### config.mk
export PLATFORM = ihp-sg13g2
export DESIGN_NAME = lfsr_parity_gen
export DESIGN_NICKNAME = d
export VERILOG_FILES = /design/src/rtl/lfsr_parity_gen.sv
export SDC_FILE = /design/constraint.sdc
export NUM_CORES = 1
export LEC_CHECK = 0
export ABC_CLOCK_PERIOD_IN_PS = 1600
export BUFFER_PORTS_ARGS = -buffer_cell sg13g2_buf_2
export CORE_ASPECT_RATIO = 1.4
export CORE_MARGIN = 35
export CORE_UTILIZATION = 35
export CTS_BUF_LIST = sg13g2_buf_8
export DETAILED_ROUTE_END_ITERATION = 6
export HOLD_SLACK_MARGIN = 0.05
export SETUP_SLACK_MARGIN = 0.15
export SLEW_MARGIN = 10
export SYNTH_ARGS = -nofsm -noshare
export SYNTH_HDL_FRONTEND = slang
export SYNTH_SLANG_ARGS = --single-unit
### constraint.sdc
create_clock -name clk -period 1.6 [get_ports clk]
set_input_delay 0.24 -clock clk [delete_from_list [all_inputs] [get_ports clk]]
set_output_delay 0.24 -clock clk [all_outputs]
set_load 0.05 [all_outputs]
### src/rtl/lfsr_parity_gen.sv
// Fibonacci LFSR word generator with parity, seed load, zero-seed lockup guard and a
// one-deep valid/ready output register. Define LFSR_PARITY_PERIOD_EN to enable the period counter.
module lfsr_parity_gen #(
    parameter int unsigned      WIDTH = 16,
    parameter logic [WIDTH-1:0] TAPS  = 16'hD008,
    parameter logic [WIDTH-1:0] SEED  = {{(WIDTH-1){1'b0}}, 1'b1}
) (
    input  logic             clk,
    input  logic             rst,
    input  logic             ena,
    input  logic             load,
    input  logic [WIDTH-1:0] seed_in,
    input  logic             odd_par,
    input  logic             dout_ready,
    output logic [WIDTH:0]   dout,
    output logic             dout_valid,
    output logic             lockup,
    output logic             period_pulse,
    output logic [WIDTH-1:0] period_len
);

    logic [WIDTH-1:0] s, start, nxt, seed_eff;
    logic             fb, par, step, seed_zero;

    always_comb begin
        fb        = ^(s & TAPS);
        nxt       = {s[WIDTH-2:0], fb};
        par       = odd_par ? ~^nxt : ^nxt;
        step      = ena & ~load & (~dout_valid | dout_ready);
        seed_zero = (seed_in == '0);
        // a zero seed would freeze the register, so swap in the reset seed
        seed_eff  = seed_zero ? SEED : seed_in;
    end

    always_ff @(posedge clk) begin
        if (rst) begin
            s          <= SEED;
            start      <= SEED;
            dout       <= {^SEED, SEED};
            dout_valid <= 1'b0;
            lockup     <= 1'b0;
        end else if (load) begin
            s          <= seed_eff;
            start      <= seed_eff;
            dout_valid <= 1'b0;
            lockup     <= seed_zero;
        end else if (step) begin
            s          <= nxt;
            dout       <= {par, nxt};
            dout_valid <= 1'b1;
        end else if (dout_valid && dout_ready) begin
            dout_valid <= 1'b0;
        end
    end

`ifdef LFSR_PARITY_PERIOD_EN
    logic [WIDTH-1:0] cnt;

    always_ff @(posedge clk) begin
        if (rst) begin
            cnt          <= '0;
            period_len   <= '0;
            period_pulse <= 1'b0;
        end else begin
            period_pulse <= 1'b0;
            if (load) begin
                cnt <= '0;
            end else if (step) begin
                if (nxt == start) begin
                    period_len   <= cnt + 1'b1;
                    period_pulse <= 1'b1;
                    cnt          <= '0;
                end else if (cnt != '1) begin
                    cnt <= cnt + 1'b1;
                end
            end
        end
    end
`else
    assign period_pulse = 1'b0;
    assign period_len   = '0;
`endif

endmodule

# Yosys cells after proc, flatten, opt, wreduce, memory -nomap -nowiden

Cells that the tools add are included.

Output and inout bits: 36
Input port bits: 22
Logic and storage cells: 24
Bits in registers: 35

Reduce and logical (&&, ||, !) cells: 9
Multiplexer cells: 6
Bitwise logic cells: 5

Operators by type and width:

| cell                  | number |
|---|---|
| 2-to-1 mux 16 bit     | 3 |
| parity 16 bit         | 2 |
| zero test 16 bit      | 1 |
| XNOR reduction 16 bit | 1 |
| nonzero test 2 bit    | 2 |
| 2-to-1 mux 1 bit      | 3 |
| AND 1 bit             | 2 |
| NOT 1 bit             | 2 |
| AND reduction 2 bit   | 1 |
| OR reduction 2 bit    | 1 |
| logical AND 1 bit     | 1 |
| OR 1 bit              | 1 |

# Longest topological paths before layout

Gate-level depths: netlist (run 1).

Word-level depth: 5
Depth in mapped cells: 8
Gate-level depth less buffers: 5

# Worst setup path before layout (run 1)

OpenSTA, ideal clock, no wires.

Path kind: reg2reg
Start: register dout_valid
End: register dout[10]
Arrival time: 0.970 ns
Path buffers: 3
Cell stages (with the launch flop): 9
Clock period less this slack: 1.097 ns
Library setup time: 0.127 ns
Path slack: 0.503 ns
Cells stage by stage: dfrbpq_1 > inv_2 > o21ai_1 > buf_4 > or2_1 > buf_8 > buf_16 > nand2_2 > a21oi_2

Word-level cells in the longest chain between the ends: 4

RTL lines:

| item                          | line | text |
|---|---|---|
| start, declared               | 16   | `output logic dout_valid,` |
| start signal, assigned        | 40   | `dout_valid <= 1'b0;` |
| start signal, assigned        | 45   | `dout_valid <= 1'b0;` |
| start signal, assigned        | 50   | `dout_valid <= 1'b1;` |
| NOT 1 bit                     | 29   | `step = ena & ~load & (~dout_valid \| dout_ready);` |
| OR 1 bit                      | 29   |  |
| AND 1 bit                     | 29   |  |
| AND reduction 2 bit (no line) | --   |  |
| end signal, assigned          | 39   | `dout <= {^SEED, SEED};` |
| end signal, assigned          | 49   | `dout <= {par, nxt};` |
| end, declared                 | 15   | `output logic [WIDTH:0] dout,` |

No other way between the ends.
A chain may end at the register's enable or synchronous reset.

# Worst setup path in the final report (run 1)

Start: register dout_valid
End: register s[7]

Word-level cells in the longest chain between the ends: 4

RTL lines:

| item                         | line | text |
|---|---|---|
| NOT 1 bit                    | 29   |  |
| OR 1 bit                     | 29   |  |
| AND 1 bit                    | 29   |  |
| nonzero test 2 bit (no line) | --   |  |
| end signal, assigned         | 48   | `s <= nxt;` |
| end, declared                | 22   | `logic [WIDTH-1:0] s, start, nxt, seed_eff;` |

No other way between the ends.

==> impl_metrics.json, run 1 <==
{
  "diodes": 0,
  "r2r_start": "dout_valid",
  "muxShareOfSynthArea": 0.0789,
  "grt_pass1_wl_um": 10900,
  "grt_pass1_vias": 1600,
  "p_leak_nw": 347,
  "synth_compound_area_frac": 0.106,
  "syn_inst": 211,
  "holdCritPathClass": "in2reg",
  "cap_violations": 0,
  "drcViolationCount": 0,
  "total_power_mw": 2.23,
  "core_um2": 9690,
  "hold_viol_final": 0,
  "fanout_violations": 0,
  "tap_cells": 0,
  "synth-simple-area-share": 0.177,
  "vias_per_cell": 4.84,
  "crit_fanout": 8,
  "post_cts.repair.setup_buffers": 0,
  "track_usage": 0.0344,
  "hold_start": "load",
  "setup_tns_ps": 0,
  "cts.sinks": 35,
  "drive_gt1_frac": 0.255,
  "tightest_slew_ps": 240,
  "finalSetupViolCount": 0,
  "routedWlPerCell_um": 24.0,
  "area_growth_pct": 21.8,
  "synth_comb_area_leader": "simple AND/OR/NAND/NOR gates",
  "synth.distinct_cells": 29,
  "io_pins": 58,
  "first_pass_iters": 4,
  "root_buffer": "buf_8",
  "grt_overflow": 0,
  "p_per_area_nw_per_um2": 510,
  "slew_headroom": 0.904,
  "yosysTopAreaCell": "dfrbpq_1",
  "final_core_util": 0.451,
  "r2r_slack_ps": 370,
  "vias": 1462,
  "hold_depth": 2,
  "crit_arrival_ps": 1270,
  "clock_path_buffers": 2,
  "synth_xor_area_frac": 0.0648,
  "cts_tree": "done",
  "ys_seq_elements": 35,
  "rows": 30,
  "synth.top_cell.area_share": 0.478,
  "nets": 321,
  "syn_area_um2": 3590,
  "gp_congestion": 0.557,
  "antenna_found_initial": 0,
  "grt_max_degree": 9,
  "r2r-end": "s[7]",
  "max_freq_mhz": 815,
  "cp.required_ps": 1650,
  "slew_viol_final": 0,
  "synth-warning-count": 1,
  "reg2reg_depth": 7,
  "start_util": 0.370,
  "path_class": "reg2reg",
  "die-area_um2": 29500,
  "insertion_delay_ps": 170,
  "cp-start-kind": "register",
  "drtIter0Drc": 45,
  "status": "finished, final reports clean",
  "cts_resized": 0,
  "finalCritPeriodShare": 0.767,
  "portBuffers": 40,
  "synth.area.top_cells": "dfrbpq_1 (48%), xnor2_1 (5.3%), buf_1 (4.9%)",
  "drt-total-wl_um": 7240,
  "cts_hold_buffers": 0,
  "cp-end-kind": "register",
  "ant_nets": 0,
  "die_x_um": 156,
  "ir_drop_mv": 5.38,
  "finalCriticalPeriod_ps": 1230,
  "rsz0062_at_grt": "false",
  "cts.htree.levels": 3,
  "cts.clk_slew.worst_paths_ps": 30,
  "worst_clock_skew_ps": 3.02,
  "synth_area_per_cell_um2": 17.0,
  "hpwl_um": 6200,
  "whs_endpoint": "dout_valid",
  "fp.dieH_um": 190,
  "ys_seq_area_frac": 0.478,
  "cts_made_buffers": 9
}
-- final cells by class --
cell class | instances | area (µm²)
repair buffers | 57 | 490
clock buffers | 9 | 212
tie cells | 52 | 377
fillers | 629 | 5320
inverters | 3 | 18.1
clock inverters | 5 | 27.2
flip-flops and latches | 35 | 1710
multi-input cells | 141 | 1530
-- critical path, cell delays in order (launching register included) --
cell and delay, ps:
dfrbpq_1 200, inv_2 30, o21ai_1 100, buf_1 180
buf_1 240, mux2_1 210, o21ai_1 90, nor2_1 50
-- cell usage in the layout (no fill, tap or decap), types with 13 or more instances in the layout --
cell,synthesis,routed
nand2_1,21,21
xnor2_1,13,13
buf_2,0,42
tiehi,1,35
dfrbpq_1,35,35
buf_1,24,15
o21ai_1,16,16
tielo,1,17
nand2b_1,15,15
nor2_1,17,17
-- layer usage --
layer / vias up / GRT usage / wire (µm)
Metal2: 611 / 0.0804 / 3740
Metal4: 0 / 0 / 57
Metal1: 837 / - / -
Metal5: - / 0 / 0
Metal3: 14 / 0.0593 / 3440
-- cell families after synthesis --
family | count (synthesis)
AO/OA/AOI/OAI | 36
XOR/XNOR | 16
AND/OR/NAND/NOR | 74
buffers and inverters | 33
flip-flops | 35
multiplexers | 15
other | 2
-- state kept, by name, summed over array words and instances, names as in the netlist --
name / cells
dout: 17
dout_valid: 1
lockup: 1
s: 16
-- worst max-delay path by stage --
stage                     to  cells after the start  slack, ps       start
floorplan           dout[10]                      8        500  dout_valid
global placement        s[9]                      7        330  dout_ready
detailed placement      s[8]                      7        300  dout_ready
CTS                    s[11]                      7        370  dout_valid
global route           s[11]                      7        260  dout_valid
finish                  s[7]                      7        370  dout_valid
-- power breakdown --
part           switching [mW]  internal (mW)
Combinational           0.183          0.119
Clock                   0.237          0.421
Sequential             0.0290           1.24
Total                   0.449           1.78
-- Yosys cell counts --
library cell / number
xnor2_1: 13
buf_1: 24
or2_1: 1
or4_1: 1
nor2_2: 1
a21oi_2: 9
buf_8: 2
mux2_2: 6
nor2_1: 17
xor2_1: 3
nor2b_1: 2
tielo: 1
dfrbpq_1: 35
a21oi_1: 9
nand2_2: 9
mux2_1: 9
buf_16: 1
tiehi: 1
nor3_1: 2
nand2_1: 21
nor4_1: 3
inv_1: 2
nand4_1: 1
a22oi_1: 2
buf_4: 3
nand2b_1: 15
o21ai_1: 16
inv_2: 1
nand3_1: 1
-- per-stage QoR --
step | cells | area (µm²) | hold WS [ps] | worst slack [ps]
after global placement | 288 | 4130 | 285 | 326
after floorplan | 261 | 3950 | 300 | 503
final | 302 | 4370 | 222 | 373
after detailed placement | 288 | 4130 | 289 | 299
after CTS | 302 | 4370 | 217 | 369
after global routing | 302 | 4370 | 221 | 256
(Power assumes the default switching activity.)
==> run 2, diff against run 1 <==
- ABC_CLOCK_PERIOD_IN_PS: 1600 -> 1000
- clock period: 1.6 -> 1 ns (I/O delays scaled with it)
==> run 2 against run 1 <==
Compared with the run above:
- total power grew 64%
- critical path depth unchanged
- largest power group unchanged
- global-route usage is 0.21 points higher
- sequential cell count unchanged
==> impl_metrics.json, run 2 (synthesis results as in run 1) <==
{
  "track_usage": 0.0366,
  "drive_gt1_frac": 0.355,
  "tightest_slew_ps": 155,
  "grt_pass1_wl_um": 11600,
  "io_pins": 58,
  "cts.clk_slew.worst_paths_ps": 30,
  "crit_arrival_ps": 1020,
  "drtIter0Drc": 42,
  "drcViolationCount": 0,
  "hold_depth": 3,
  "cp-start-kind": "register",
  "regMostFlops": "dout",
  "ir_drop_mv": 4.36,
  "grt_max_degree": 9,
  "multi_input_area_um2": 1620,
  "p_leak_nw": 336,
  "rsz0062_at_grt": "true",
  "cts.htree.levels": 3,
  "whs_endpoint": "dout_valid",
  "finalCriticalPeriod_ps": 972,
  "status": "finished, final reports clean",
  "finalInstanceArea_um2": 4740,
  "whs_ps": 155,
  "cts_tree": "done",
  "area_growth_pct": 32.3,
  "fanout_violations": 0,
  "portBuffers": 40,
  "regArea_um2": 1720,
  "r2r_start": "dout_valid",
  "slew_viol_final": 0,
  "start_util": 0.370,
  "largest_reg_flops": 17,
  "cp-end-kind": "register",
  "pre_cts_slack_ps": -2.37,
  "cp.required_ps": 1050,
  "final_core_util": 0.490,
  "fin_ws_ps": 28.3,
  "r2r-end": "s[12]",
  "root_buffer": "buf_8",
  "vias_per_cell": 4.70,
  "max_freq_mhz": 1030,
  "crit_start": "dout_valid",
  "fp.dieH_um": 190,
  "worst_clock_skew_ps": 2.59,
  "hold_start": "ena",
  "p_per_area_nw_per_um2": 770,
  "final_cell_mix": "buf_2 (46), tiehi (35), dfrbpq_1 (32)",
  "antenna_found_initial": 0,
  "r2r_slack_ps": 30,
  "cts_hold_buffers": 0,
  "routedWlPerCell_um": 24.2,
  "ant_nets": 0,
  "wl_metal2_um": 4020,
  "hold_viol_final": 0,
  "cts.sinks": 35,
  "core_um2": 9690,
  "dr_wl_metal3_um": 3650,
  "finalCritPeriodShare": 0.972,
  "hpwl_um": 6420,
  "cts_made_buffers": 9,
  "nets": 337,
  "vias": 1496,
  "reg2reg_depth": 7,
  "place_area_um2": 4300,
  "die-area_um2": 29500,
  "grt_pass1_vias": 1679,
  "die_x_um": 156,
  "top_regs": "dout x17, s x16",
  "clock_path_buffers": 2,
  "insertion_delay_ps": 170,
  "cap_violations": 0,
  "crit_fanout": 8,
  "first_pass_iters": 4,
  "route.metal4.wl_um": 23,
  "drt-total-wl_um": 7690,
  "total_power_mw": 3.65,
  "tap_cells": 0,
  "diodes": 0,
  "grt_overflow": 0,
  "slew_headroom": 0.938,
  "gp_congestion": 0.555,
  "holdCritPathClass": "in2reg",
  "finalSetupViolCount": 0,
  "fillCellCount": 575,
  "rows": 30,
  "path_class": "reg2reg",
  "layout_commonest_cell": "buf_2"
}
[run 2: worst max-delay path by stage]
stage | endpoint
after floorplan | s[5]
after global placement | s[4]
after detailed placement | dout[6]
after CTS | s[14]
after global routing | s[4]
final | s[12]
[run 2: critical path, stage by stage (launching register included)]
cell and delay, ps:
dfrbpq_2 190, inv_2 20, o21ai_1 120, buf_8 130, buf_16 80, mux2_1 160
o21ai_1 100, nor2_1 50
[run 2: cell type report]
| type | instances | area share |
|---|---|---|
| flip-flops and latches | 35 | 0.363 |
| multi-input cells | 141 | 0.341 |
| repair buffers | 73 | 0.163 |
| tie cells | 52 | 0.0796 |
| clock buffers | 9 | 0.0448 |
| clock inverters | 5 | 0.00574 |
| inverters | 3 | 0.00383 |
[run 2: what timing repair did]
action,CTS,global route
endpoints found under the hold margin,0,0
setup buffers,4,2
pin swaps,22,11
gates resized for setup,17,12
setup endpoints to repair,33,33
[run 2: through the flow]
| stage | TNS, ps | std cells |
|---|---|---|
| 6_report | 0 | 318 |
| 5_1_grt | -81.9 | 318 |
| 4_1_cts | 0 | 316 |
| 3_5_place_dp | -2.37 | 298 |
| 3_3_place_gp | 0 | 298 |
| 2_1_floorplan | -67.8 | 261 |
[run 2: power breakdown]
part | internal [mW] | switching, mW | total [mW]
Clock | 0.674 | 0.388 | 1.06
Sequential | 1.98 | 0.0427 | 2.03
Combinational | 0.241 | 0.322 | 0.563
Total | 2.90 | 0.753 | 3.65
[run 2: per-layer routing]
metal   global-route usage  up-vias  part of all wire
Metal5                   0        -                 0
Metal2              0.0850      620              0.52
Metal1                   -      870                 -
Metal4                   0        0            0.0030
Metal3              0.0632        6              0.47
==> run 3, diff against run 2 <==
- CORE_ASPECT_RATIO: 1.4 -> not set
==> run 3 against run 2 <==
Compared with the run above:
- non-clock buffer count decreased by 5
- setup slack got worse by 11 ps
- global-route usage increased by 0.090 points
- utilization decreased by 1.8 points
- critical path depth unchanged
- total power decreased by 0.10%
- largest power group unchanged
==> impl_metrics.json, run 3 (synthesis results as in run 1) <==
{
  "status": "finished, final reports clean",
  "dp.cells": 297,
  "start_util": 0.362,
  "grt_pass1_vias": 1665,
  "path_common_cell": "buf_8",
  "clock_path_buffers": 2,
  "drive_gt1_frac": 0.316,
  "worst_clock_skew_ps": 2.68,
  "crit_arrival_ps": 1030,
  "p_leak_nw": 350,
  "critPathMaxStageDelay_ps": 180,
  "cp-start-kind": "register",
  "cts_tree": "done",
  "cap_violations": 0,
  "place_area_um2": 4310,
  "finalInstanceArea_um2": 4670,
  "finalCriticalPeriod_ps": 982,
  "portBuffers": 40,
  "hpwl_um": 6540,
  "hold_viol_final": 0,
  "cts_hold_buffers": 0,
  "die-area_um2": 29300,
  "crit_chain": "inv_2, o21ai_1, buf_8, or2_1, buf_8, nand2_2, a21oi_2",
  "path_class": "reg2reg",
  "rows": 26,
  "hold_depth": 2,
  "fp.dieH_um": 171,
  "final_cell_mix": "buf_2 (42), tiehi (35), dfrbpq_1 (34)",
  "cpMaxStageDelayCell": "dfrbpq_2",
  "grt_overflow": 0,
  "die_x_um": 171,
  "grt_pass1_wl_um": 11700,
  "crit_fanout": 7,
  "layout_commonest_cell": "buf_2",
  "ant_nets": 0,
  "tightest_slew_ps": 238,
  "track_usage": 0.0375,
  "pre_cts_slack_ps": -4.02,
  "insertion_delay_ps": 170,
  "vias": 1502,
  "drt-total-wl_um": 7840,
  "slew_headroom": 0.905,
  "gp_congestion": 0.533,
  "root_buffer": "buf_8",
  "regMostFlops": "dout",
  "ir_drop_mv": 7.48,
  "routedWlPerCell_um": 25.1,
  "drcViolationCount": 0,
  "cts.htree.levels": 3,
  "cp-end-kind": "register",
  "nets": 332,
  "vias_per_cell": 4.80,
  "antenna_found_initial": 0,
  "whs_ps": 160,
  "area_growth_pct": 30.3,
  "reg2reg_depth": 7,
  "cts.sinks": 35,
  "drtIter0Drc": 56,
  "cp.required_ps": 1040,
  "finalSetupViolCount": 0,
  "p_per_area_nw_per_um2": 781,
  "setup_tns_ps": 0,
  "fin_ws_ps": 17.6,
  "holdCritPathClass": "in2reg",
  "grt_max_degree": 9,
  "rsz0062_at_grt": "true",
  "first_pass_iters": 4,
  "finalCritPeriodShare": 0.982,
  "slew_viol_final": 0,
  "top_regs": "dout x17, s x16",
  "core_um2": 9910,
  "fanout_violations": 0,
  "cts.clk_slew.worst_paths_ps": 20,
  "largest_reg_flops": 17,
  "io_pins": 58,
  "layout.cells.non_filler": 313,
  "cts_made_buffers": 9,
  "diodes": 0,
  "tap_cells": 0,
  "max_freq_mhz": 1020
}
-- run 3: changes by cell type in the layout (fill, tap and decap cells not counted), sizes merged --
cell | previous run | this run
buf | 82 | 77
-- run 3: cell type report --
type	instances	area, µm²
clock buffers	9	212
repair buffers	68	728
multi-input cells	141	1590
inverters	3	18.1
clock inverters	5	27.2
fillers	615	5240
tie cells	52	377
flip-flops and latches	35	1720
-- run 3: path summary, 6_finish.rpt --
| path | from | endpoint | slack (ps) |
|---|---|---|---|
| worst max-delay path | dout_valid | dout[6] | 20 |
| worst min-delay path | load | dout_valid | 160 |
| worst max register to register | dout_valid | dout[6] | 20 |
| worst min register to register | dout[8] | dout[8] | 300 |
-- run 3: what timing repair did --
item                                    4_1_cts  5_1_grt
gates resized for setup                      11        4
pin swaps                                    18        8
endpoints found under the setup margin       33       33
setup buffers                                 2        0
-- run 3: per-layer routing --
layer	vias to the layer above	track usage	wire length (µm)	part of all wire
Metal4	0	0	14	0.0018
Metal3	2	0.0655	3850	0.49
Metal2	645	0.0863	3980	0.51
Metal5	-	0	0	0
Metal1	855	-	-	-
-- run 3: report_power, final --
group / internal (mW) / total [mW] / switching (mW)
logic: 0.235 / 0.556 / 0.320
registers: 1.98 / 2.02 / 0.0398
clock network: 0.674 / 1.07 / 0.397
total: 2.89 / 3.65 / 0.757
-- run 3: critical path, delay by kind of cell (launching register included) --
kind,cells,cell delay [ps]
flops,1,180
simple gates,2,200
compound gates,2,200
buf+inv,3,280
-- run 3: per-stage QoR --
step	total power [mW]	util
3_5_place_dp	2.57	0.435
5_1_grt	3.78	0.471
2_1_floorplan	2.44	-
6_report	3.65	0.471
4_1_cts	3.67	0.470
3_3_place_gp	2.56	0.435
